===== src/rtl/fifo_ptr_cnt.sv =====
// fifo_ptr_cnt
//   Wrapping address counter used for the FIFO write and read pointers.
//   The pointer advances by one on every cycle where inc_i is high and
//   wraps from 2**Width-1 back to 0 through plain modulo arithmetic.
//
// Ports
//   clk    : single clock, all state on posedge
//   reset  : synchronous, active-high; returns the pointer to 0
//   inc_i  : advance the pointer at the next posedge
//   ptr_o  : current pointer value
module fifo_ptr_cnt #(
  parameter int Width = 3
) (
  input  logic             clk,
  input  logic             reset,
  input  logic             inc_i,
  output logic [Width-1:0] ptr_o
);

  localparam logic [Width-1:0] PtrOne = Width'(1);

  logic [Width-1:0] ptr_q;
  logic [Width-1:0] ptr_d;

  // Next pointer value; the natural overflow of the adder gives the wrap.
  always_comb begin
    ptr_d = ptr_q;
    if (inc_i) begin
      ptr_d = ptr_q + PtrOne;
    end
  end

  // Pointer register with synchronous reset.
  always_ff @(posedge clk) begin
    if (reset) begin
      ptr_q <= '0;
    end else begin
      ptr_q <= ptr_d;
    end
  end

  assign ptr_o = ptr_q;

endmodule


===== src/rtl/fifo_control.sv =====
// fifo_control
//   Pointer, flag and handshake controller for an externally addressed
//   FIFO memory. Converts push/pop requests into memory write/read strobes
//   and addresses, tracks occupancy, and produces full/empty, programmable
//   almost-full/almost-empty, read-data-valid and sticky error flags.
//
// Ports
//   clk, reset      : clock and synchronous active-high reset
//   push, pop       : requester write/read requests
//   afull_thresh    : almost_full when fifo_count >= this level
//   aempty_thresh   : almost_empty when fifo_count <= this level
//   wr_enable/wr_ptr: write strobe and address to the memory
//   rd_enable/rd_ptr: read strobe and address to the memory
//   full, empty     : occupancy at depth / at zero
//   almost_full/almost_empty : threshold flags
//   fifo_count      : occupancy, 0..depth
//   data_valid      : memory data_out holds the popped word this cycle
//   overflow_err    : sticky, push rejected while full
//   underflow_err   : sticky, pop rejected while empty
module fifo_control #(
  parameter int address_width = 3
) (
  input  logic                     clk,
  input  logic                     reset,
  input  logic                     push,
  input  logic                     pop,
  input  logic [address_width:0]   afull_thresh,
  input  logic [address_width:0]   aempty_thresh,
  output logic                     wr_enable,
  output logic                     rd_enable,
  output logic [address_width-1:0] wr_ptr,
  output logic [address_width-1:0] rd_ptr,
  output logic                     full,
  output logic                     empty,
  output logic                     almost_full,
  output logic                     almost_empty,
  output logic [address_width:0]   fifo_count,
  output logic                     data_valid,
  output logic                     overflow_err,
  output logic                     underflow_err
);

  localparam int unsigned DEPTH = 1 << address_width;
  localparam logic [address_width:0] DepthCount = (address_width + 1)'(DEPTH);
  localparam logic [address_width:0] CountOne   = (address_width + 1)'(1);

  logic [address_width:0] count_q;
  logic [address_width:0] count_d;
  logic                   dataValid_q;
  logic                   overflowErr_q;
  logic                   underflowErr_q;
  logic                   overflowErr_d;
  logic                   underflowErr_d;
  logic                   pushOk;
  logic                   popOk;

  // Flags come from the registered count only so they never glitch with
  // the requests of the current cycle.
  assign full         = (count_q == DepthCount);
  assign empty        = (count_q == '0);
  assign almost_full  = (count_q >= afull_thresh);
  assign almost_empty = (count_q <= aempty_thresh);

  // A push on a full FIFO is still accepted when a pop frees a slot in the
  // same cycle; a pop on an empty FIFO is never accepted.
  assign popOk  = pop & ~empty;
  assign pushOk = push & (~full | popOk);

  assign wr_enable = pushOk;
  assign rd_enable = popOk;

  fifo_ptr_cnt #(.Width(address_width)) uWrPtr (
    .clk   (clk),
    .reset (reset),
    .inc_i (pushOk),
    .ptr_o (wr_ptr)
  );

  fifo_ptr_cnt #(.Width(address_width)) uRdPtr (
    .clk   (clk),
    .reset (reset),
    .inc_i (popOk),
    .ptr_o (rd_ptr)
  );

  // Occupancy and sticky error next-state. Simultaneous accepted push and
  // pop leave the count unchanged.
  always_comb begin
    count_d        = count_q;
    overflowErr_d  = overflowErr_q;
    underflowErr_d = underflowErr_q;
    if (pushOk && !popOk) begin
      count_d = count_q + CountOne;
    end else if (popOk && !pushOk) begin
      count_d = count_q - CountOne;
    end
    if (push && full && !popOk) begin
      overflowErr_d = 1'b1;
    end
    if (pop && empty) begin
      underflowErr_d = 1'b1;
    end
  end

  // Registered state; data_valid trails rd_enable by one cycle to line up
  // with the memory's registered read data.
  always_ff @(posedge clk) begin
    if (reset) begin
      count_q        <= '0;
      dataValid_q    <= 1'b0;
      overflowErr_q  <= 1'b0;
      underflowErr_q <= 1'b0;
    end else begin
      count_q        <= count_d;
      dataValid_q    <= popOk;
      overflowErr_q  <= overflowErr_d;
      underflowErr_q <= underflowErr_d;
    end
  end

  assign fifo_count    = count_q;
  assign data_valid    = dataValid_q;
  assign overflow_err  = overflowErr_q;
  assign underflow_err = underflowErr_q;

endmodule


===== config.mk =====
export PLATFORM = ihp-sg13g2
export DESIGN_NAME = fifo_control
export DESIGN_NICKNAME = d
export VERILOG_FILES = /design/src/rtl/fifo_ptr_cnt.sv /design/src/rtl/fifo_control.sv
export SDC_FILE = /design/constraint.sdc
export NUM_CORES = 1
export LEC_CHECK = 0
export ABC_AREA = 0
export BUFFER_PORTS_ARGS = -buffer_cell sg13g2_buf_4
export CAP_MARGIN = 20
export CORE_AREA = 25 25 88 91
export DETAILED_ROUTE_END_ITERATION = 10
export DIE_AREA = 0 0 113 116
export PLACE_DENSITY = 0.61
export SYNTH_ARGS = -nofsm -noshare
export SYNTH_HDL_FRONTEND = slang
export SYNTH_HIERARCHICAL = 1
export SYNTH_SLANG_ARGS = --single-unit

===== constraint.sdc =====
create_clock -name clk -period 2.05 [get_ports clk]
set_clock_uncertainty 0.15 [all_clocks]
set_input_delay 0.41 -clock clk [delete_from_list [all_inputs] [get_ports clk]]
set_output_delay 0.41 -clock clk [all_outputs]
set_load 0.01 [all_outputs]

After elaboration in Yosys (flattened, before gate mapping)
Index checks and enable logic that the tools add are counted.
{"block": "word_totals", "input_bits": 12, "regBits": 13, "output_inout_bits": 19, "wordCells": 29}
{"block": "op_classes", "muxes": 2, "magnitude_cmp": 2, "bitwise": 5, "eq_ne": 1, "n_reduce_logical": 9, "add_sub_neg": 4}
{"operator": "4-bit 2-to-1 mux", "count": 2}
{"operator": "3-bit by 1-bit adder with 3-bit output, second input constant", "count": 2}
{"operator": "1-bit logical AND", "count": 5}
{"operator": "4-bit by 1-bit adder with 4-bit output, second input constant", "count": 1}
{"operator": "4-bit equality test, second input constant", "count": 1}
{"operator": "4-bit >= comparator", "count": 1}
{"operator": "4-bit less-or-equal comparator", "count": 1}
{"operator": "4-bit zero test", "count": 1}
{"operator": "4-bit by 1-bit subtractor with 4-bit output, second input constant", "count": 1}
{"operator": "1-bit bitwise AND", "count": 2}
{"operator": "1-bit zero test", "count": 2}
{"operator": "1-bit inverter", "count": 2}
{"operator": "2-bit nonzero test", "count": 1}
{"operator": "1-bit bitwise OR", "count": 1}

Longest topological paths before layout
Gate-level depths: netlist of the first run.
{"block": "logic_depth", "word_depth": 9, "depth_mapped": 7, "ltp_nobuf": 6}

By module
The synthesis of the first run kept the hierarchy.
{"module": "fifo_control", "n_inst": 1, "cells_each": 68, "area_each_um2": 965.3, "seq_area_each_um2": 342.9}
{"module": "fifo_ptr_cnt", "n_inst": 2, "cells_each": 12, "area_each_um2": 235.9, "seq_area_each_um2": 147.0}

Worst setup path before layout of the first run
Ideal clock, no wire load.
{"block": "synth_timing", "path_type": "input to output", "from": "input afull_thresh[0]", "to": "output almost_full", "required_ns": 1.490, "path_slack_ns": 0.733, "n_path_buf": 0, "arrival_ns": 0.757, "path_stages": 4, "path_cell_list": "nor2b_1 a221oi_1 nor2_1 a21oi_1"}
{"block": "synth_via", "elab_chain_cells": 1}
{"element": "start, declared", "line_no": "fifo_control.sv:27", "text": "input logic [address_width:0] afull_thresh,"}
{"element": "4-bit >= comparator", "line_no": "fifo_control.sv:61", "text": "assign almost_full = (count_q >= afull_thresh);"}
{"element": "end, declared", "line_no": "fifo_control.sv:35", "text": "output logic almost_full,"}
No other way between the ends.

Worst setup path after layout of the first run
{"block": "layout_timing", "from": "register count_q[0], in the netlist fifo_count[0]", "to": "output almost_empty"}
{"block": "layout_via", "elab_chain_cells": 1}
{"element": "start, declared", "line_no": "fifo_control.sv:47", "text": "logic [address_width:0] count_q;"}
{"element": "start signal, assigned", "line_no": "fifo_control.sv:114", "text": "count_q <= count_d;"}
{"element": "4-bit less-or-equal comparator", "line_no": "fifo_control.sv:62", "text": "assign almost_empty = (count_q <= aempty_thresh);"}
{"element": "end, declared", "line_no": "fifo_control.sv:36", "text": "output logic almost_empty,"}
No other way between the ends.

==> metrics, run 1 <==
CP Max Fanout 8; Root Driver buf_2; # nets final approximately 150; die area 13,100 µm²; CP cell instances buf_1 -> nor2b_1 -> a221oi_1 -> a221oi_1 -> a21oi_1 -> buf_4; Tcrit/Tclk final between 80 and 90%; Placer Congestion 0.490; worst stage delay on the critical path roughly 0.29 ns; 1st-pass router iterations 4; VDD IR max between 2 and 3 mV; cts bufs inserted 3; vias after detailed routing approximately 670; synth warn 5; hold slack 0.154 ns; largest net degree at the start of global routing 9; HPWL Detailed 2.59 mm; DR iter-0 viols 53; CP startpoint kind flip-flop; post-CTS resize count 0; Mapped Avg Cell Area around 16 µm²; Critical-path top delay cell dfrbpq_1; most used cell along the critical path a221oi_1; core box area 4010 µm²; Die Wd roughly 110 µm; CTS tree done; Synth Instances 92; Max Buffers Root-to-Sink 2; flops & latches, synth 13; Die Y 116 µm; Core Rows 17; insertion delay of the later-clocked pin in the worst-skew pair between 0.15 and 0.2 ns; tap cells 0; initial antenna violation count 0; overall routing resource usage under 10%; WL/cell around 22 µm; Max transition margin between 90% and 100%; Synth Flop Type dfrbpq_1; Post-CTS Hold Buffers 0; first-pass GRT wire length roughly 4.7 mm; outcome finished clean; total power density per cell area between 200 and 300 nW/µm²; FMAX 0.586 GHz; Post-Route WL roughly 3.0 mm; area delta synth->final 36.4%; Finish-stage setup viols 0; RSZ-0062 raised after global routing false; number of global-route vias before repair ~730; clk sink count 13; Routed Antenna Nets 0; Slew Viols, Final 0; Hold Crit Depth 2; GRT overflow 0; clk slew on worst S/H paths around 0.080 ns; required time worst endpoint roughly 1.5 ns; I/O pins 31; DR DRC count 0; Hold Crit Class flip-flop to flip-flop; cell area after synthesis between 1000 and 1500 µm²; Final Instance Area approximately 2000 µm²; Tmin final between 1.5 and 2 ns; H-tree lvl count 1; R2R depth 7; Crit. End Element output port; Arrival @ worst endpoint approximately 1.2 ns; setup slack, reg-to-reg around 0.83 ns; n_diodes 0; final hold viol count 0; share of layout cells above drive strength 1 between 20% and 30%; Seq/Total Area, Yosys between 40% and 50%; post-synth cell types 27; Post-CTS Setup Inserts 0; vias per inst ~5; leakage 138 nW; placed cell area ~1900 µm²; IO Port Bufs 30; worst slew pin tran 0.198 ns; setup_tns 0 ns; pins over their fanout limit 0; Crit Path Category flip-flop to output port; max-cap violations 0; starting density of the core between 30% and 40%
## final timing paths
kind                                   to                        from
max                          almost_empty  fifo_count[0]$_SDFFE_PP0P_
min            underflow_err$_SDFFE_PP0P_  underflow_err$_SDFFE_PP0P_
max reg2reg  uWrPtr/ptr_o[2]$_SDFFE_PP0P_  fifo_count[2]$_SDFFE_PP0P_
min reg2reg    underflow_err$_SDFFE_PP0P_  underflow_err$_SDFFE_PP0P_
## cells by family after synthesis
| group | synth area share, % |
|---|---|
| simple gates | 25.8 |
| compound gates | 13.8 |
| flops | 44.3 |
| buf+inv | 7.32 |
| xor+xnor | 6.06 |
| other cells | 1.52 |
| mux | 1.26 |
## flip-flops by register name (all words and copies together) (netlist names)
register,count
overflow_err,1
underflow_err,1
uRdPtr/ptr_o,3
data_valid,1
fifo_count,4
uWrPtr/ptr_o,3
## critical path: cells and delay by family, from the launching register on
family / cells / cell delay, ns
AO/OA/AOI/OAI: 3 / 0.29
buffers and inverters: 2 / 0.27
flip-flops: 1 / 0.29
AND/OR/NAND/NOR: 1 / 0.13
## synth_stat cells (2+ instances only)
cell | instances | area [µm²]
tiehi | 3 | 21.8
inv_1 | 6 | 32.7
xnor2_1 | 2 | 29.0
nand3_1 | 6 | 54.4
nor2b_1 | 6 | 54.4
a221oi_1 | 5 | 72.6
nor2b_2 | 2 | 25.4
a21o_1 | 2 | 25.4
dfrbpq_1 | 13 | 637
nor2_1 | 12 | 87.1
nand2b_1 | 3 | 27.2
a21oi_1 | 7 | 63.5
and2_1 | 2 | 18.1
o21ai_1 | 4 | 36.3
xor2_1 | 4 | 58.1
nand2_1 | 3 | 21.8
buf_4 | 2 | 29.0
## final cells by class
type | count | area, µm²
fill | 244 | 2050
multi-input combinational | 65 | 673
sequential | 13 | 637
timing repair buffer | 36 | 479
tie | 13 | 94.3
inverter | 7 | 43.5
clock buffer | 3 | 27.2
clock inverter | 1 | 5.44
## metrics by stage
step | utilization (%) | std cells | setup WS [ns] | power [mW]
floorplan | - | 102 | 0.733 | 0.408
CTS | 48.9 | 138 | 0.328 | 0.528
finish | 48.9 | 138 | 0.342 | 0.521
detailed placement | 48.1 | 134 | 0.528 | 0.450
global placement | 48.1 | 134 | 0.583 | 0.448
global route | 48.9 | 138 | 0.255 | 0.543
## layout by cell type (no fill, tap or decap)
master    instances
a21o_1            2
nor3_1            1
tiehi            13
nand3_1           6
buf_2             3
nor4_1            1
inv_1             7
a221oi_1          5
nor2_1           12
nand2b_1          3
xnor2_1           2
nand2_1           3
inv_4             1
and2_1            2
mux2_1            1
o21ai_1           4
nor2b_1           6
xor2_1            4
nand4_1           1
buf_1             6
or3_1             1
buf_4            30
dfrbpq_1         13
nor3_2            1
nor4_2            1
nor2b_2           2
a21oi_1           7
## metal layers
| layer | global-route usage [%] | up-vias | wire length, µm |
|---|---|---|---|
| Metal5 | 0 | - | 0 |
| Metal4 | 0 | 0 | 0 |
| Metal3 | 5.01 | 0 | 1240 |
| Metal2 | 8.37 | 270 | 1740 |
| Metal1 | - | 401 | - |
## power breakdown
group | internal [mW] | switching [mW]
sequential | 0.354 | 0.00768
clock | 0.0309 | 0.0496
combinational | 0.0438 | 0.0349
Power figures use the tool's default switching activity.
==> run 2, diff against run 1 <==
- ABC_AREA: 0 -> 1
- PLACE_DENSITY: 0.61 -> 0.62
- clock period: 2.05 -> 1.7 ns (I/O delays scaled with it)
==> metrics, run 2 <==
tap cells 0; IO Port Bufs 30; area of the multi-input gates slightly below 700 µm²; CP startpoint kind flip-flop; Placed Instances between 150 and 200; Tcrit/Tclk final between 80 and 90%; share of the synthesized area in the top cell type 43.1%; DR iter-0 viols slightly below 50; Die Wd around 110 µm; core box area ~4000 µm²; Die Y approximately 120 µm; area delta synth->final 35.5%; n_diodes 0; Slew Viols, Final 0; post-synthesis xor/xnor area fraction under 10%; Max Buffers Root-to-Sink 2; vias per inst just over 5; total power density per cell area between 400 and 500 nW/µm²; synth warn 5; WL/cell 20.2 µm; leakage 137 nW; VDD IR max approximately 6.7 mV; Post-Route WL between 3 and 4 mm; Core Rows 17; Power Total roughly 990 µW; Post-CTS Hold Buffers 0; Root Driver buf_2; max-cap violations 0; FMAX between 0.6 and 0.7 GHz; most common cell after layout, fill and taps aside buf_4; post-CTS resize count 0; max reg flops 4; CP cell instances inv_1 -> a21oi_1 -> nand3b_1 -> o21ai_1 -> buf_4; CP Max Fanout 7; flops & latches, synth 13; required time worst endpoint 1.21 ns; 1st-pass router iterations 4; Arrival @ worst endpoint 1.00 ns; Placer Congestion between 0.5 and 0.6; post-route insts no fill around 160; CTS tree done; DR DRC count 0; cts bufs inserted 3; worst stage delay on the critical path 0.28 ns; Finish-stage setup viols 0; Fillers around 250; outcome finished clean; Commonest cells post-synth 19 x inv_1, 13 x dfrbpq_1, 12 x nand2_1, 12 x nor2_1, 9 x a21oi_1; HPWL Detailed between 2 and 3 mm; register area approximately 640 µm²; insertion delay of the later-clocked pin in the worst-skew pair 0.17 ns; pins over their fanout limit 0; synth top area cells dfrbpq_1 43%, inv_1 7.0%, nand2_1 5.9%; Post-CTS Setup Inserts 0; overall routing resource usage 3.42%; post-synth cell types 21; starting density of the core roughly 37%; H-tree lvl count 1; clk slew on worst S/H paths 0.08 ns; clk sink count 13; area leader, netlist dfrbpq_1; post-synthesis simple-gate area fraction a little under a third; I/O pins 31; Max transition margin 84.9%; first-pass GRT wire length slightly below 5 mm; Mapped Avg Cell Area ~13 µm²; commonest cells after routing, fill and taps aside 30 x buf_4, 20 x inv_1, 13 x dfrbpq_1, 13 x tiehi; final hold viol count 0; mux cell area share after synthesis 0%; most frequent cell after synthesis inv_1; Compound-Gate Fraction of Synth Area roughly an eighth; largest family of logic cells by synthesized area simple AND/OR/NAND/NOR gates; die area ~13,000 µm²; Crit. End Element output port; Synth Instances 111; Routed Antenna Nets 0; number of global-route vias before repair around 750; setup_tns 0 ns; Hold Crit Class flip-flop to flip-flop; worst slew pin tran between 0.3 and 0.4 ns; Synth Flop Type dfrbpq_1; Most flops, register fifo_count; Seq/Total Area, Yosys between 40% and 50%; share of layout cells above drive strength 1 a little under 30%; initial antenna violation count 0; Critical-path top delay cell dfrbpq_1; GRT overflow 0; Tmin final ~1.5 ns; RSZ-0062 raised after global routing false; Crit Path Category flip-flop to output port; largest net degree at the start of global routing 9; # nets final roughly 170; vias after detailed routing roughly 790; cell area after synthesis around 1500 µm²
-- run 2: cell types whose count changed in the layout (fill, tap and decap cells not counted), moves of 2 or more --
cell / previous run / this run
inv_1: 7 / 20
nand2_1: 3 / 12
nand2_2: 0 / 6
a221oi_1: 5 / 0
buf_1: 6 / 1
a22oi_1: 0 / 4
xor2_1: 4 / 0
nand2b_1: 3 / 0
nor2b_1: 6 / 3
nor3_1: 1 / 4
a21o_1: 2 / 0
a21oi_1: 7 / 9
nor2b_2: 2 / 4
o21ai_1: 4 / 6
-- run 2: power breakdown --
group | switching, mW | internal, mW
sequential | 0.0477 | 0.476
clock | 0.0630 | 0.0373
combinational | 0.179 | 0.182
total | 0.290 | 0.696
-- run 2: worst paths after layout --
| path | startpoint | to | slack (ns) | cells after the start |
|---|---|---|---|---|
| min | underflow_err$_SDFFE_PP0P_ | underflow_err$_SDFFE_PP0P_ | 0.15 | 2 |
| min reg2reg | underflow_err$_SDFFE_PP0P_ | underflow_err$_SDFFE_PP0P_ | 0.15 | 2 |
| max reg2reg | fifo_count[0]$_SDFFE_PP0P_ | fifo_count[3]$_SDFFE_PP0P_ | 0.27 | 9 |
| max | fifo_count[2]$_SDFFE_PP0P_ | almost_full | 0.21 | 5 |
-- run 2: critical path: cells and delay by family, from the launching register on --
kind | cells | cell delay (ns)
AND/OR/NAND/NOR | 1 | 0.09
flip-flops | 1 | 0.28
AO/OA/AOI/OAI | 2 | 0.19
buffers and inverters | 2 | 0.26
-- run 2: area by class of cell --
cell class / instances / share of cell area, %
tie: 13 / 4.71
sequential: 13 / 31.8
clock buffer: 3 / 1.36
timing repair buffer: 31 / 22.1
multi-input combinational: 73 / 33.7
clock inverter: 1 / 0.272
inverter: 21 / 6.07
-- run 2: cells by family after synthesis --
logic type / after synthesis
xor+xnor: 3
buf+inv: 22
other cells: 3
flops: 13
compound gates: 19
simple gates: 51
-- run 2: through the flow --
stage	cell area, µm²	hold slack, ns	setup WS, ns	util [%]
2_1_floorplan	1550	0.136	0.461	-
3_3_place_gp	1970	0.132	0.343	49.1
3_5_place_dp	1970	0.132	0.306	49.1
4_1_cts	2000	0.152	0.174	50.0
5_1_grt	2000	0.142	0.0891	50.0
6_report	2000	0.147	0.212	50.0
-- run 2: metal layers --
metal	vias up	global-route usage [%]	routed length [µm]
Metal5	-	0	0
Metal4	0	0	128
Metal3	29	5.24	1290
Metal2	327	8.79	1720
Metal1	433	-	-
==> run 3, diff against run 2 <==
==> constraint.sdc (replaced) <==
create_clock -name clk -period 1.7 [get_ports clk]
set_clock_uncertainty 0.15 [all_clocks]
set_input_delay 0 -clock clk [delete_from_list [all_inputs] [get_ports clk]]
set_output_delay 0 -clock clk [all_outputs]
set_load 0.01 [all_outputs]
==> metrics, run 3 (synthesis gave the netlist of run 2 again) <==
outcome finished clean; clk slew on worst S/H paths 0.08 ns; Crit. End Element flip-flop; WL/cell slightly above 20 µm; vias after detailed routing between 700 and 800; hold slack 0.0840 ns; H-tree lvl count 1; starting density of the core 36.9%; RSZ-0062 raised after global routing false; Root Driver buf_2; area delta synth->final 38.8%; Final Util between 50% and 60%; CTS tree done; IO Port Bufs 30; max-cap violations 0; DR DRC count 0; max reg flops 4; Crit Path Category flip-flop to flip-flop; tap cells 0; required time worst endpoint around 1.6 ns; # nets final between 150 and 200; Slew Viols, Final 0; Placed Instances approximately 150; Tmin final 1.40 ns; CP startpoint kind flip-flop; Hold Crit Depth 4; commonest cells after routing, fill and taps aside 30 x buf_4, 20 x inv_1, 13 x dfrbpq_1, 13 x tiehi; Finish-stage setup viols 0; Hold Crit Class input pin to output port; Placer Congestion 0.535; overall routing resource usage approximately 3.5%; Final Instance Area 2050 µm²; Die Y ~120 µm; die area 13,100 µm²; 1st-pass router iterations 4; number of global-route vias before repair slightly below 800; leakage roughly 140 nW; Most flops, register fifo_count; clk sink count 13; cts bufs inserted 3; Post-Route WL approximately 3.2 mm; DR iter-0 viols just under 70; Max transition margin 84.7%; Tcrit/Tclk final 82.4%; area of the multi-input gates around 670 µm²; GRT overflow 0; setup_tns 0 ns; vias per inst roughly 4.9; final hold viol count 0; VDD IR max around 4.2 mV; first-pass GRT wire length roughly 5 mm; Routed Antenna Nets 0; CP Max Fanout 8; worst slew pin tran 0.384 ns; HPWL Detailed about 2.7 mm; pre-CTS WS about 0.32 ns; Core Rows 17; core box area ~4000 µm²; Power Total ~990 µW; Fillers around 240; placed cell area ~2000 µm²; register area approximately 640 µm²; Die Wd 113 µm; post-route insts no fill ~160; R2R depth 9; final worst slack 0.299 ns; post-CTS resize count 0; pins over their fanout limit 0; insertion delay of the later-clocked pin in the worst-skew pair approximately 0.18 ns; total power density per cell area around 480 nW/µm²; n_diodes 0; largest net degree at the start of global routing 9; initial antenna violation count 0; I/O pins 31; most common cell after layout, fill and taps aside buf_4; Arrival @ worst endpoint ~1.3 ns; share of layout cells above drive strength 1 between 20% and 30%; Max Buffers Root-to-Sink 2; FMAX slightly above 0.7 GHz
run 3: cell types whose count changed in the layout (fill, tap and decap cells not counted), sizes merged:
cell | before | now
dlygate4sd3 | 0 | 3
run 3: final cells by class:
type	instances	area share [%]
timing repair buffer	34	24.0
tie	13	4.60
clock buffer	3	1.33
inverter	21	5.92
multi-input combinational	73	32.9
sequential	13	31.0
clock inverter	1	0.265
run 3: report_power, final:
| group | switching (mW) | internal (mW) |
|---|---|---|
| Combinational | 0.176 | 0.185 |
| Clock | 0.0668 | 0.0374 |
| Sequential | 0.0453 | 0.476 |
run 3: metal layers:
metal	wire length, µm	GRT usage, %	part of all wire [%]
Metal2	1800	9.04	57
Metal3	1300	5.15	41
Metal4	83	0.105	2.6
Metal5	0	0	0
run 3: worst paths after layout:
kind                         startpoint                         end  slack [ns]
max          fifo_count[0]$_SDFFE_PP0P_  fifo_count[3]$_SDFFE_PP0P_        0.30
min                    aempty_thresh[3]                almost_empty        0.08
max reg2reg  fifo_count[0]$_SDFFE_PP0P_  fifo_count[3]$_SDFFE_PP0P_        0.30
min reg2reg  underflow_err$_SDFFE_PP0P_  underflow_err$_SDFFE_PP0P_        0.15
run 3: what timing repair did:
action	in CTS	in global routing
endpoints found under the hold margin	9	0
setup buffers	0	0
hold buffers	3	0
endpoints found under the setup margin	0	0
run 3: critical path, stage by stage, from the launching register on:
cell and delay, ns:
dfrbpq_1 0.28, nor2_2 0.13, nand2_2 0.07, nand2_2 0.05, nor2b_2 0.16, inv_2 0.05, o21ai_1 0.16, nand2_2 0.12
nand2_2 0.04, nor2b_2 0.09
